File: config.mk
export PLATFORM = ihp-sg13g2
export DESIGN_NAME = alu_operand_entry
export DESIGN_NICKNAME = d
export VERILOG_FILES = /design/src/rtl/alu_entry_pkg.sv /design/src/rtl/button_debouncer.sv /design/src/rtl/alu_operand_entry.sv
export SDC_FILE = /design/constraint.sdc
export NUM_CORES = 1
export LEC_CHECK = 0
export BUFFER_PORTS_ARGS = -buffer_cell sg13g2_buf_4
export CAP_MARGIN = 10
export CORE_UTILIZATION = 47
export CTS_CLUSTER_SIZE = 6
export DETAILED_ROUTE_END_ITERATION = 12
export GPL_ROUTABILITY_DRIVEN = 0
export PLACE_DENSITY = 0.7
export SYNTH_ARGS = -nofsm -noshare
export SYNTH_HDL_FRONTEND = slang
export SYNTH_SLANG_ARGS = --single-unit
File: constraint.sdc
create_clock -name clk -period 2.7 [get_ports clk]
set_input_delay 0.135 -clock clk [delete_from_list [all_inputs] [get_ports clk]]
set_output_delay 0.135 -clock clk [all_outputs]
set_load 0.01 [all_outputs]
File: src/rtl/alu_entry_pkg.sv
// alu_entry_pkg
// Shared types and constants for the ALU operand-entry front-end.
//   entry_state_t  : entry stage encoding; the numeric value is what the
//                    board shows on the stage output
//   OPERAND_WIDTH  : width of each operand taken from the switches
package alu_entry_pkg;

    localparam int OPERAND_WIDTH = 4;

    typedef enum logic [1:0] {
        ENTER_OP1  = 2'd0,
        ENTER_OP2  = 2'd1,
        ENTER_MODE = 2'd2,
        SHOW       = 2'd3
    } entry_state_t;

endpackage

File: src/rtl/button_debouncer.sv
// button_debouncer
// Brings one raw, asynchronous push-button into the clk domain and turns
// each accepted press into a single-cycle pulse.
//   clk   : system clock
//   rst   : asynchronous, active-high reset
//   raw   : raw button level, active-high
//   press : one-cycle pulse when the debounced level first reads 1
module button_debouncer #(
    parameter int DEBOUNCE_CYCLES = 500000,
    parameter int SYNC_STAGES     = 2
) (
    input  logic clk,
    input  logic rst,
    input  logic raw,
    output logic press
);

    localparam int CNT_W = $clog2(DEBOUNCE_CYCLES + 1);
    // The edge on which the counter would reach DEBOUNCE_CYCLES is the one
    // that accepts the new level, so compare against one less.
    localparam logic [CNT_W-1:0] CNT_LAST = CNT_W'(DEBOUNCE_CYCLES - 1);

    logic [SYNC_STAGES-1:0] sync_q;
    logic [CNT_W-1:0]       cnt_q, cnt_d;
    logic                   stable_q, stable_d;
    logic                   stable_dly_q;
    logic                   synced;

    assign synced = sync_q[SYNC_STAGES-1];

    // Synchroniser chain, debounce counter, stable level and its delayed copy
    always_ff @(posedge clk or posedge rst) begin
        if (rst) begin
            sync_q       <= '0;
            cnt_q        <= '0;
            stable_q     <= 1'b0;
            stable_dly_q <= 1'b0;
        end else begin
            sync_q       <= {sync_q[SYNC_STAGES-2:0], raw};
            cnt_q        <= cnt_d;
            stable_q     <= stable_d;
            stable_dly_q <= stable_q;
        end
    end

    // Count consecutive disagreeing cycles; any agreement restarts the count
    always_comb begin
        cnt_d    = '0;
        stable_d = stable_q;
        if (synced != stable_q) begin
            if (cnt_q == CNT_LAST) begin
                stable_d = synced;
            end else begin
                cnt_d = cnt_q + CNT_W'(1);
            end
        end
    end

    assign press = stable_q & ~stable_dly_q;

endmodule

File: src/rtl/alu_operand_entry.sv
// alu_operand_entry
// Walks the user through entering operand 1, operand 2 and the ALU mode
// from board switches, using a debounced "next" button to capture each
// value and a debounced "clear" button to start over.
//   clk, rst           : system clock, asynchronous active-high reset
//   sw                 : operand value switches
//   sw_op, sw_sign     : operation select and sign/direction switches
//   btn_next           : raw advance/capture button
//   btn_clear          : raw clear button
//   op1, op2           : captured operands
//   operation, sign    : captured mode bits
//   result_valid       : high while the full set is shown (SHOW)
//   stage              : current entry stage (entry_state_t encoding)
module alu_operand_entry
    import alu_entry_pkg::*;
#(
    parameter int DEBOUNCE_CYCLES = 500000,
    parameter int SYNC_STAGES     = 2
) (
    input  logic                     clk,
    input  logic                     rst,
    input  logic [OPERAND_WIDTH-1:0] sw,
    input  logic                     sw_op,
    input  logic                     sw_sign,
    input  logic                     btn_next,
    input  logic                     btn_clear,
    output logic [OPERAND_WIDTH-1:0] op1,
    output logic [OPERAND_WIDTH-1:0] op2,
    output logic                     operation,
    output logic                     sign,
    output logic                     result_valid,
    output logic [1:0]               stage
);

    entry_state_t             state_q, state_d;
    logic [OPERAND_WIDTH-1:0] op1_q, op1_d;
    logic [OPERAND_WIDTH-1:0] op2_q, op2_d;
    logic                     operation_q, operation_d;
    logic                     sign_q, sign_d;
    logic                     next_press;
    logic                     clear_press;

    button_debouncer #(
        .DEBOUNCE_CYCLES(DEBOUNCE_CYCLES),
        .SYNC_STAGES    (SYNC_STAGES)
    ) u_next_btn (
        .clk  (clk),
        .rst  (rst),
        .raw  (btn_next),
        .press(next_press)
    );

    button_debouncer #(
        .DEBOUNCE_CYCLES(DEBOUNCE_CYCLES),
        .SYNC_STAGES    (SYNC_STAGES)
    ) u_clear_btn (
        .clk  (clk),
        .rst  (rst),
        .raw  (btn_clear),
        .press(clear_press)
    );

    // State and capture registers
    always_ff @(posedge clk or posedge rst) begin
        if (rst) begin
            state_q     <= ENTER_OP1;
            op1_q       <= '0;
            op2_q       <= '0;
            operation_q <= 1'b0;
            sign_q      <= 1'b0;
        end else begin
            state_q     <= state_d;
            op1_q       <= op1_d;
            op2_q       <= op2_d;
            operation_q <= operation_d;
            sign_q      <= sign_d;
        end
    end

    // Next state and captures; clear takes priority over next so a
    // simultaneous press never captures anything.
    always_comb begin
        state_d     = state_q;
        op1_d       = op1_q;
        op2_d       = op2_q;
        operation_d = operation_q;
        sign_d      = sign_q;
        if (clear_press) begin
            state_d     = ENTER_OP1;
            op1_d       = '0;
            op2_d       = '0;
            operation_d = 1'b0;
            sign_d      = 1'b0;
        end else if (next_press) begin
            case (state_q)
                ENTER_OP1: begin
                    op1_d   = sw;
                    state_d = ENTER_OP2;
                end
                ENTER_OP2: begin
                    op2_d   = sw;
                    state_d = ENTER_MODE;
                end
                ENTER_MODE: begin
                    operation_d = sw_op;
                    sign_d      = sw_sign;
                    state_d     = SHOW;
                end
                SHOW:    state_d = ENTER_OP1;
                default: state_d = ENTER_OP1;
            endcase
        end
    end

    // Outputs come straight from registers
    always_comb begin
        op1          = op1_q;
        op2          = op2_q;
        operation    = operation_q;
        sign         = sign_q;
        result_valid = (state_q == SHOW);
        stage        = state_q;
    end

endmodule

# [Yosys cells after proc, flatten, opt, wreduce, memory -nomap -nowiden]
# Index checks and enable logic that the tools add are counted.
# W data, S select, Z words.
[totals] regBits=58 in_bits=10 out_inout_bits=13 elab_cells=55
[op_classes] addsub=2 eq_ne=7 n_mux=19 bitwise=4 reduce_logical=10
[op_table] operator="$mux W19" count=4
[op_table] operator="$add A19 B1 Y19 const B" count=2
[op_table] operator="$eq A19 B19 Y1 const B" count=2
[op_table] operator="$mux W4" count=6
[op_table] operator="$reduce_and A2 Y1" count=5
[op_table] operator="$pmux W2 S4" count=1
[op_table] operator="$reduce_bool A2 Y1" count=4
[op_table] operator="$mux W1" count=6
[op_table] operator="$eq A2 B2 Y1 const B" count=2
[op_table] operator="$mux W2" count=2
[op_table] operator="$and A1 B1 Y1" count=2
[op_table] operator="$eq A2 B1 Y1 const B" count=1
[op_table] operator="$logic_not A2 Y1" count=1
[op_table] operator="$ne A1 B1 Y1" count=2
[op_table] operator="$not A1 Y1" count=2

# [Logic depth before layout (Yosys ltp)]
# Gate-level depths: netlist of the first run.
[depth] depth_word=4 depth_mapped=6 ltp_nobuf=4

# [Hierarchy]
# Synthesis of the first run repeated with hierarchy kept, for this count alone.
[hier_totals] hier_cells=265 hier_area_um2=4976.9
[modules_own_cells] mod="button_debouncer" instances=2 cells_per_inst=108 area_per_inst_um2=1977.7 seq_area_each_um2=1126.7
[modules_own_cells] mod="alu_operand_entry" instances=1 cells_per_inst=49 area_per_inst_um2=1021.5 seq_area_each_um2=587.9

# [Worst setup path before layout of the first run]
# OpenSTA, ideal clock, no wires.
[synth_path] kind="flip-flop to flip-flop" from="register u_next_btn.cnt_q[1]" to="register u_next_btn.cnt_q[17]" setup_ps=123 arrival_ps=940 required_time_ps=2577 setup_slack_ps=1637 stages_incl_launch_ff=7 path_buffers=2 period_less_slack_ps=1063 path_cell_list="dfrbpq_1 -> nand4_1 -> buf_2 -> or4_1 -> buf_4 -> or4_1 -> a21oi_2"
[synth_via] elab_chain_len=3 elab_cells_between_ends=4 classes_between="1 x add/sub; 1 x eq/ne; 2 x mux"
[synth_rtl] element="from (decl)" line="button_debouncer.sv:24" text="logic [CNT_W-1:0] cnt_q, cnt_d;"
[synth_rtl] element="from (signal assigned)" line="button_debouncer.sv:40" text="cnt_q <= cnt_d;"
[synth_rtl] element="$add A19 B1 Y19 or $eq A19 B19 Y1 (tied branches)" line="button_debouncer.sv:54, button_debouncer.sv:51"
[synth_rtl] element="$mux W19 *" line="button_debouncer.sv:51" text="if (cnt_q == CNT_LAST) begin"
[synth_rtl] element="$mux W19 *" line="button_debouncer.sv:50" text="if (synced != stable_q) begin"
[synth_rtl] element="net u_next_btn.cnt_d[17]" line="button_debouncer.sv:24"
# Mark *: on every way through the listed nets, which the timed path passes. The rest lies on a longest branch.
# A chain may end at the register's enable or synchronous reset.

# [Worst setup path after layout of the first run]
[layout_path] from="register u_next_btn.cnt_q[0]" to="register u_next_btn.cnt_q[17]"
# The elaborated chain is that of the path after synthesis.

==> results.json, run 1 <==
{
  "die_area_sq_um": 19000,
  "synth_cell_types": 29,
  "initial_core_util_pct": 49.4,
  "tightest_slew_ns": 0.367,
  "die-height_microns": 138,
  "die_x_microns": 138,
  "cts_htree_levels": 4,
  "io_pins": 23,
  "hold_viol": 0,
  "seq_area_frac_synth_pct": 57.0,
  "final_nets": 331,
  "syn2layout_area_growth_pct": 17.7,
  "regArea_sq_um": 2840,
  "postCtsSetupBuffers": 0,
  "grt_start_max_net_pins": 17,
  "cts_resized": 0,
  "r2r_cells": 5,
  "cp.arrival_ns": 1.59,
  "numCtsBuffers": 17,
  "grt_overflow": 0,
  "cts_tree": "built",
  "min_period_ns": 1.39,
  "setup_viol": 0,
  "r2r-start": "u_next_btn.cnt_q[0]",
  "vias_per_cell": 6.13,
  "ys.flop_type": "dfrbpq_1",
  "final.fill_count": 519,
  "period_share_pct": 51.4,
  "wire_per_inst_microns": 21.4,
  "irDropWorstVdd_mv": 3.28,
  "synth_common_cells": "58 x dfrbpq_1, 35 x nor2_1, 22 x xnor2_1",
  "taps": 0,
  "fanout_violations": 1,
  "cts-root-buf": "buf_4",
  "syn_avg_cell_area_sq_um": 18.7,
  "drc": 0,
  "drive_gt1_share_pct": 12.9,
  "grt_use_total_pct": 5.43,
  "yosysMostFrequentCell": "dfrbpq_1",
  "clk_latency_ns": 0.33,
  "synth_top_area_share_pct": 57.0,
  "antenna_found_initial": 0,
  "drv_slew": 0,
  "first_global_vias": 2038,
  "relSlewSlack_pct": 85.4,
  "multi_input_area_sq_um": 2020,
  "p_leak_nw": 299,
  "preCtsSetupSlack_ns": 1.34,
  "cap_violations": 0,
  "tns_ns": 0,
  "synth_largest_area_cell": "dfrbpq_1",
  "path_max_fanout": 8,
  "required_ns": 2.90,
  "rrSetupSlack_ns": 1.31,
  "core_sq_um": 10100,
  "synthTopCellsByArea": "dfrbpq_1 57%, xnor2_1 6.4%, nor2_1 5.1%, mux2_1 2.9%, nand2_1 2.5%",
  "powerDensity_nw_per_um2": 324,
  "yosys_register_bits": 58,
  "outcome": "finished with violations",
  "grt_setup_unrepaired": "false",
  "io_buffers": 22,
  "critPathLaunchType": "flip-flop",
  "grt_pass1_wl_microns": 11900,
  "violations": "fanout limit",
  "vias": 1992,
  "netlist_instances": 267,
  "hpwl_microns": 5110,
  "r2r-end": "u_next_btn.cnt_q[17]",
  "synthesis.area_sq_um": 4990,
  "path_clk_slew_ns": 0.03,
  "synth_fp_nets": 277,
  "num_rows": 26,
  "yosys_warnings": 1,
  "clk_path_buf_depth": 2,
  "dr.first_iter.drc_count": 112,
  "fin_skew_ns": 0.00411,
  "clock-sinks": 58,
  "drt-total-wl_microns": 6960,
  "worstSetupPathType": "flip-flop to flip-flop",
  "timing.final.ws_setup_ns": 1.31,
  "hp-class": "primary input to async pin",
  "drt-pass1-iter-count": 4,
  "fmax_ghz": 0.720,
  "end_kind": "flip-flop",
  "drt.antenna.violating_nets": 0,
  "diodes": 0
}
timing repair:
action / 4_1_cts / 5_1_grt
hold endpoints to repair: 6 / 0
hold buffers: 6 / 0
setup endpoints to repair: 0 / 0
power by group:
part	internal, W	switching (W)
logic	0.0000185	0.0000219
clock network	0.000452	0.000240
registers	0.00116	0.00000622
metal layers:
layer   up-vias  wire length [microns]  GRT usage (%)
Metal1     1082                      -              -
Metal2      893                   3600           13.4
Metal3       17                   3300           8.89
Metal4        0                     52              0
Metal5        -                      0              0
worst max-delay path by stage:
stage | from | endpoint | slack, ns | cells past startpoint
6_report | u_next_btn.cnt_q[0] | u_next_btn.cnt_q[17] | 1.31 | 5
5_1_grt | u_next_btn.cnt_q[0] | u_next_btn.cnt_q[16] | 1.22 | 5
4_1_cts | u_next_btn.cnt_q[0] | u_next_btn.cnt_q[17] | 1.34 | 5
3_5_place_dp | u_next_btn.cnt_q[0] | u_next_btn.cnt_q[17] | 1.34 | 5
3_3_place_gp | u_next_btn.cnt_q[0] | u_next_btn.cnt_q[17] | 1.38 | 5
2_1_floorplan | rst | op1[0] | 1.34 | 1
stage by stage:
step / cell area [sq um] / power, W / std cells / hold WS [ns] / util [%]
4_1_cts: 5870 / 0.00191 / 325 / 0.0658 / 58.2
6_report: 5870 / 0.00190 / 325 / 0.0757 / 58.2
3_5_place_dp: 5350 / 0.00121 / 296 / 0.185 / 53.0
5_1_grt: 5870 / 0.00196 / 325 / 0.0653 / 58.2
2_1_floorplan: 4990 / 0.00120 / 267 / 0.167 / -
3_3_place_gp: 5350 / 0.00121 / 296 / 0.186 / 53.0
placed cells by master, fill, tap and decap left out:
cell	instances
nor2b_1	3
a21oi_1	7
nor3_1	7
and3_1	1
xor2_1	8
dfrbpq_1	58
and4_1	3
nor4_1	9
xnor2_1	22
buf_8	16
nand3b_1	2
or3_1	6
buf_1	15
a21oi_2	1
nand2_1	17
nor4_2	1
dlygate4sd3_1	6
nand4_1	11
and2_1	9
buf_4	23
inv_1	17
nor3_2	1
or4_1	5
o21ai_1	9
mux2_1	8
nand2b_1	8
nor2_1	35
nand3_1	10
a21o_1	2
a22oi_1	5
flip-flops by register name (all words and copies together) (netlist names), 2 cells and up:
register / count
op1: 4
op2: 4
stage: 2
u_clear_btn.cnt_q: 19
u_clear_btn.sync_q: 2
u_next_btn.cnt_q: 19
u_next_btn.sync_q: 2
kinds of logic after synthesis:
logic type	share of synthesized area, %
compound gates	4.80
xor+xnor	8.73
buf+inv	2.55
flops	57.0
mux	2.91
simple gates	24.0
worst max-delay path: stages (launching register included):
cell and delay, ns:
dfrbpq_1 0.23, nand4_1 0.34, or4_1 0.29, buf_1 0.15, or4_1 0.19, a21oi_2 0.07
final cells by class:
cell class / count / area share, %
multi-input cells: 190 / 34.4
inverters: 11 / 1.02
repair buffers: 43 / 8.96
clock buffers: 17 / 6.67
flip-flops and latches: 58 / 48.4
clock inverters: 6 / 0.556
Note: power is estimated with default switching activity, not from simulation.
==> inputs of run 2 (changes only) <==
- PLACE_DENSITY: 0.7 -> 0.73
- clock period: 2.7 -> 1.1 ns (I/O delays scaled with it)
==> run 2 against run 1 <==
  * The run still ends with fanout limit unresolved
  * Core utilization grew 3.6 points
  * Die area unchanged
  * Register-to-register slack got worse by 1.3 ns
  * Clock skew barely moved
  * Worst setup slack worse by 1.3 ns
  * Wire length is 14% higher
  * Critical path depth unchanged
  * Global-route usage increased by 0.54 points
  * Clock power grew 150%
  * Fmax is 33% higher
  * Combinational power grew to 3.2 times the previous value
  * Largest power group unchanged
  * Highest routed layer unchanged
==> results.json, run 2 (synthesis gave the netlist of run 1 again) <==
{
  "metal4_usage_pct": 0,
  "grt_busiest_layer": "Metal2",
  "num_rows": 26,
  "layout_commonest_cell": "dfrbpq_1",
  "numCtsBuffers": 17,
  "cap_violations": 0,
  "clock-sinks": 58,
  "antenna_found_initial": 0,
  "grt_use_metal2_pct": 15.1,
  "taps": 0,
  "cts_tree": "built",
  "die_x_microns": 138,
  "vias": 2189,
  "drt-pass1-iter-count": 4,
  "outcome": "finished with violations",
  "use_metal3_pct": 9.45,
  "irDropWorstVdd_mv": 4.86,
  "tightest_slew_ns": 0.263,
  "fin_util_pct": 61.8,
  "die-height_microns": 138,
  "end_kind": "flip-flop",
  "hpwl_microns": 5640,
  "drive_gt1_share_pct": 16.6,
  "hold_slack_ns": 0.192,
  "first_global_vias": 2216,
  "period_share_pct": 95.2,
  "grt_use_total_pct": 5.97,
  "dr.first_iter.drc_count": 168,
  "slowest_delay_ns": 0.25,
  "diodes": 0,
  "hp-class": "primary input to flip-flop",
  "drt.antenna.violating_nets": 0,
  "grt_start_max_net_pins": 17,
  "grt_pass1_wl_microns": 12800,
  "drv_slew": 0,
  "fmax_ghz": 0.955,
  "cpMaxStageDelayCell": "or4_1",
  "die_area_sq_um": 19000,
  "path_clk_slew_ns": 0.03,
  "drc": 0,
  "cts-root-buf": "buf_4",
  "initial_core_util_pct": 49.4,
  "fin_skew_ns": 0.00382,
  "largestRegisters": "u_clear_btn.cnt_q: 19 flops, u_next_btn.cnt_q: 19 flops",
  "powerDensity_nw_per_um2": 756,
  "hold_viol": 0,
  "p_leak_nw": 282,
  "clk_latency_ns": 0.33,
  "final.fill_count": 508,
  "syn2layout_area_growth_pct": 25.1,
  "violations": "fanout limit",
  "worstSetupPathType": "flip-flop to flip-flop",
  "cts_htree_levels": 4,
  "final_cell_mix": "55 x dfrbpq_1, 38 x buf_1, 35 x nor2_1",
  "cp.arrival_ns": 1.25,
  "min_period_ns": 1.05,
  "drt-total-wl_microns": 7940,
  "clk_path_buf_depth": 2,
  "final_nets": 368,
  "path_cells": "nand4_1, buf_1, or4_1, or3_1, a21oi_1",
  "path_max_fanout": 3,
  "fanout_violations": 1,
  "io_buffers": 22,
  "relSlewSlack_pct": 89.5,
  "vias_per_cell": 6.05,
  "wire_per_inst_microns": 21.9,
  "core_sq_um": 10100,
  "setup_viol": 0,
  "critPathLaunchType": "flip-flop",
  "grt_overflow": 0,
  "io_pins": 23,
  "required_ns": 1.31
}
## run 2: cell types whose count changed in the layout (fill, tap and decap cells not counted), moves of 3 or more
cell,delta
buf_1,+23
buf_2,+9
dlygate4sd3_1,+3
dfrbpq_2,+3
dfrbpq_1,-3
## run 2: power breakdown
part / switching, W / internal (W) / total, W
combinational: 0.0000648 / 0.0000634 / 0.000128
clock: 0.000615 / 0.00111 / 0.00172
sequential: 0.00000839 / 0.00285 / 0.00286
total: 0.000688 / 0.00403 / 0.00472
## run 2: what timing repair did
action	in CTS	in global routing
setup buffers	0	5
setup endpoints to repair	0	20
gates resized for setup	0	11
hold buffers	9	0
endpoints found under the hold margin	15	0
## run 2: layout make-up
type	instances	area, sq um	area share [%]
Clock buffer	17	392	6.28
Inverter	11	61.7	0.989
Clock inverter	6	32.7	0.524
Sequential cell	58	2850	45.6
Multi-Input combinational cell	190	2040	32.8
Timing Repair Buffer	80	862	13.8
## run 2: path summary, 6_finish.rpt
| kind | cells after the start | slack [ns] | from | to |
|---|---|---|---|---|
| setup / recovery | 5 | 0.05 | u_clear_btn.cnt_q[0] | u_clear_btn.cnt_q[17] |
| hold / removal | 2 | 0.19 | btn_clear | u_clear_btn.sync_q[0] |
| setup reg to reg | 5 | 0.05 | u_clear_btn.cnt_q[0] | u_clear_btn.cnt_q[17] |
| hold reg to reg | 0 | 0.19 | u_clear_btn.sync_q[0] | u_clear_btn.sync_q[1] |
| max in group asynchronous | 5 | 0.41 | rst | u_clear_btn.cnt_q[15] |
| min in group asynchronous | 3 | 0.38 | rst | op2[0] |
## run 2: stage by stage
stage                     cell area (sq um)  cells  setup slack [ns]  setup TNS [ns]  power [W]
after detailed placement               5590    325            0.0216               0    0.00300
final                                  6240    362            0.0531               0    0.00472
after global placement                 5590    325            0.0581               0    0.00299
after floorplan                        4990    267            0.0371               0    0.00294
after CTS                              6160    357            0.0131               0    0.00474
after global routing                   6240    362           -0.0146         -0.0326    0.00485
## run 2: per-layer routing
layer,part of all wire (%),wire length (microns),vias up
Metal1,-,-,1156
Metal2,55,4350,1001
Metal3,44,3480,32
Metal4,1.4,111,0
Metal5,0,0,-
## run 2: worst max-delay path: cells and delay by family, from the launching register on
family / cells / cell delay [ns]
compound gates: 1 / 0.07
buf+inv: 1 / 0.11
flops: 1 / 0.19
simple gates: 3 / 0.55
==> inputs of run 3 (changes only) <==
- CORE_ASPECT_RATIO: default -> 1.4
==> run 3 against run 2 <==
  * The run still ends with fanout limit unresolved
  * Non-clock buffer count shrank 5
  * Clock power hardly changed
  * Sequential power barely moved
  * Clock-buffer cell count unchanged
  * Global-route usage up 0.070 points
  * Combinational power down 5%
  * Final area is 0.67% lower
  * Largest cell class unchanged
  * Highest routed layer unchanged
==> results.json, run 3 (synthesis gave the netlist of run 1 again) <==
{
  "outcome": "finished with violations",
  "violations": "fanout limit",
  "numCtsBuffers": 17,
  "timing.final.ws_setup_ns": 0.0382,
  "die_area_sq_um": 19200,
  "route.metal4.wl_microns": 65,
  "tightest_slew_ns": 0.259,
  "r2r-end": "u_clear_btn.cnt_q[18]",
  "dr.first_iter.drc_count": 118,
  "syn2layout_area_growth_pct": 24.2,
  "cp.arrival_ns": 1.26,
  "drive_gt1_share_pct": 16.0,
  "wire_per_inst_microns": 21.2,
  "p_int_w": 0.00402,
  "r2r_cells": 5,
  "drc": 0,
  "grt_overflow": 0,
  "path_max_fanout": 5,
  "combinationalPowerShare_pct": 2.6,
  "first_global_vias": 2148,
  "initial_core_util_pct": 49.3,
  "io_buffers": 22,
  "clkPwrFrac_pct": 36.4,
  "die-height_microns": 157,
  "drt.antenna.violating_nets": 0,
  "dpl_cell_area_sq_um": 5560,
  "hp-class": "primary input to async pin",
  "largestRegisters": "u_clear_btn.cnt_q: 19 flops, u_next_btn.cnt_q: 19 flops",
  "antenna_found_initial": 0,
  "drt-pass1-iter-count": 4,
  "end_kind": "flip-flop",
  "worstSetupPathType": "flip-flop to flip-flop",
  "cts_tree": "built",
  "grt_start_max_net_pins": 17,
  "pwr-share-seq_pct": 61.0,
  "wl_metal3_microns": 3160,
  "drt-total-wl_microns": 7580,
  "io_pins": 23,
  "p_leak_nw": 287,
  "path_clk_slew_ns": 0.03,
  "clk_path_buf_depth": 2,
  "vias": 2086,
  "hpwl_microns": 5430,
  "grt_pass1_wl_microns": 12700,
  "cap_violations": 0,
  "period_share_pct": 96.5,
  "cts-root-buf": "buf_4",
  "clock-sinks": 58,
  "rrSetupSlack_ns": 0.04,
  "switching_share_pct": 14.3,
  "critPathLaunchType": "flip-flop",
  "clk_latency_ns": 0.33,
  "required_ns": 1.30,
  "grt_setup_unrepaired": "true",
  "core_sq_um": 10100,
  "layout_commonest_cell": "dfrbpq_1",
  "grt_use_total_pct": 6.04,
  "cts_htree_levels": 4,
  "min_period_ns": 1.06,
  "drv_slew": 0,
  "metal2_length_microns": 4360,
  "hold_slack_ns": 0.0812,
  "num_rows": 31,
  "fmax_ghz": 0.942,
  "taps": 0,
  "powerDensity_nw_per_um2": 757,
  "relSlewSlack_pct": 89.7,
  "r2r-start": "u_clear_btn.cnt_q[6]",
  "irDropWorstVdd_mv": 7.50,
  "vias_per_cell": 5.84,
  "hold_viol": 0,
  "diodes": 0,
  "preCtsSetupSlack_ns": 0.0163,
  "p_switching_w": 0.000671,
  "setup_viol": 0,
  "fanout_violations": 1,
  "final_nets": 363,
  "fin_skew_ns": 0.00297,
  "layout.cell_area.non_filler_sq_um": 6200,
  "die_x_microns": 122,
  "final_cell_mix": "54 x dfrbpq_1, 40 x buf_1, 35 x nor2_1",
  "final.fill_count": 504
}
[run 3: timing repair]
action | in CTS | in global routing
endpoints found under the setup margin | 0 | 17
hold endpoints to repair | 12 | 0
setup buffers | 0 | 2
gates resized for setup | 0 | 14
hold buffers | 8 | 0
[run 3: worst max-delay path by stage]
stage,from,slack (ns),endpoint
final,u_clear_btn.cnt_q[6],0.04,u_clear_btn.cnt_q[18]
after floorplan,u_next_btn.cnt_q[1],0.04,u_next_btn.cnt_q[17]
after global routing,u_clear_btn.cnt_q[5],-0.03,u_clear_btn.cnt_q[18]
after global placement,u_next_btn.cnt_q[0],0.03,u_next_btn.cnt_q[15]
after CTS,u_next_btn.cnt_q[0],0.02,u_next_btn.cnt_q[8]
after detailed placement,u_next_btn.cnt_q[0],0.02,u_next_btn.cnt_q[5]
[run 3: per-layer routing]
metal,global-route usage [%],vias up,part of all wire [%]
Metal5,0,-,0
Metal3,8.96,15,42
Metal1,-,1146,-
Metal2,15.9,925,57
Metal4,0,0,0.86
[run 3: area by class of cell]
| class | instances | area, sq um | area share [%] |
|---|---|---|---|
| clock buffers | 17 | 392 | 6.33 |
| clock inverters | 6 | 32.7 | 0.527 |
| inverters | 11 | 61.7 | 0.996 |
| multi-input cells | 190 | 2060 | 33.3 |
| flip-flops and latches | 58 | 2850 | 46.0 |
| repair buffers | 75 | 797 | 12.9 |
[run 3: critical path, stage by stage (launching register included)]
cell,delay (ns)
dfrbpq_2,0.21
nand3_1,0.15
buf_1,0.15
nor4_2,0.20
nand3b_1,0.13
a21oi_1,0.10
[run 3: power by group through the flow]
stage	clock network [W]	logic (W)	registers, W
floorplan	0	0.0000487	0.00289
global placement	0	0.000101	0.00289
detailed placement	0	0.000104	0.00289
CTS	0.00174	0.000123	0.00286
global route	0.00185	0.000135	0.00286
finish	0.00171	0.000121	0.00286
[run 3: metrics by stage]
stage | total power, W | TNS [ns] | std cells | util (%)
3_5_place_dp | 0.00299 | 0 | 324 | 54.9
6_report | 0.00469 | 0 | 357 | 61.2
5_1_grt | 0.00485 | -0.0305 | 357 | 61.2
4_1_cts | 0.00472 | 0 | 355 | 60.4
2_1_floorplan | 0.00294 | 0 | 267 | -
3_3_place_gp | 0.00299 | 0 | 324 | 54.9
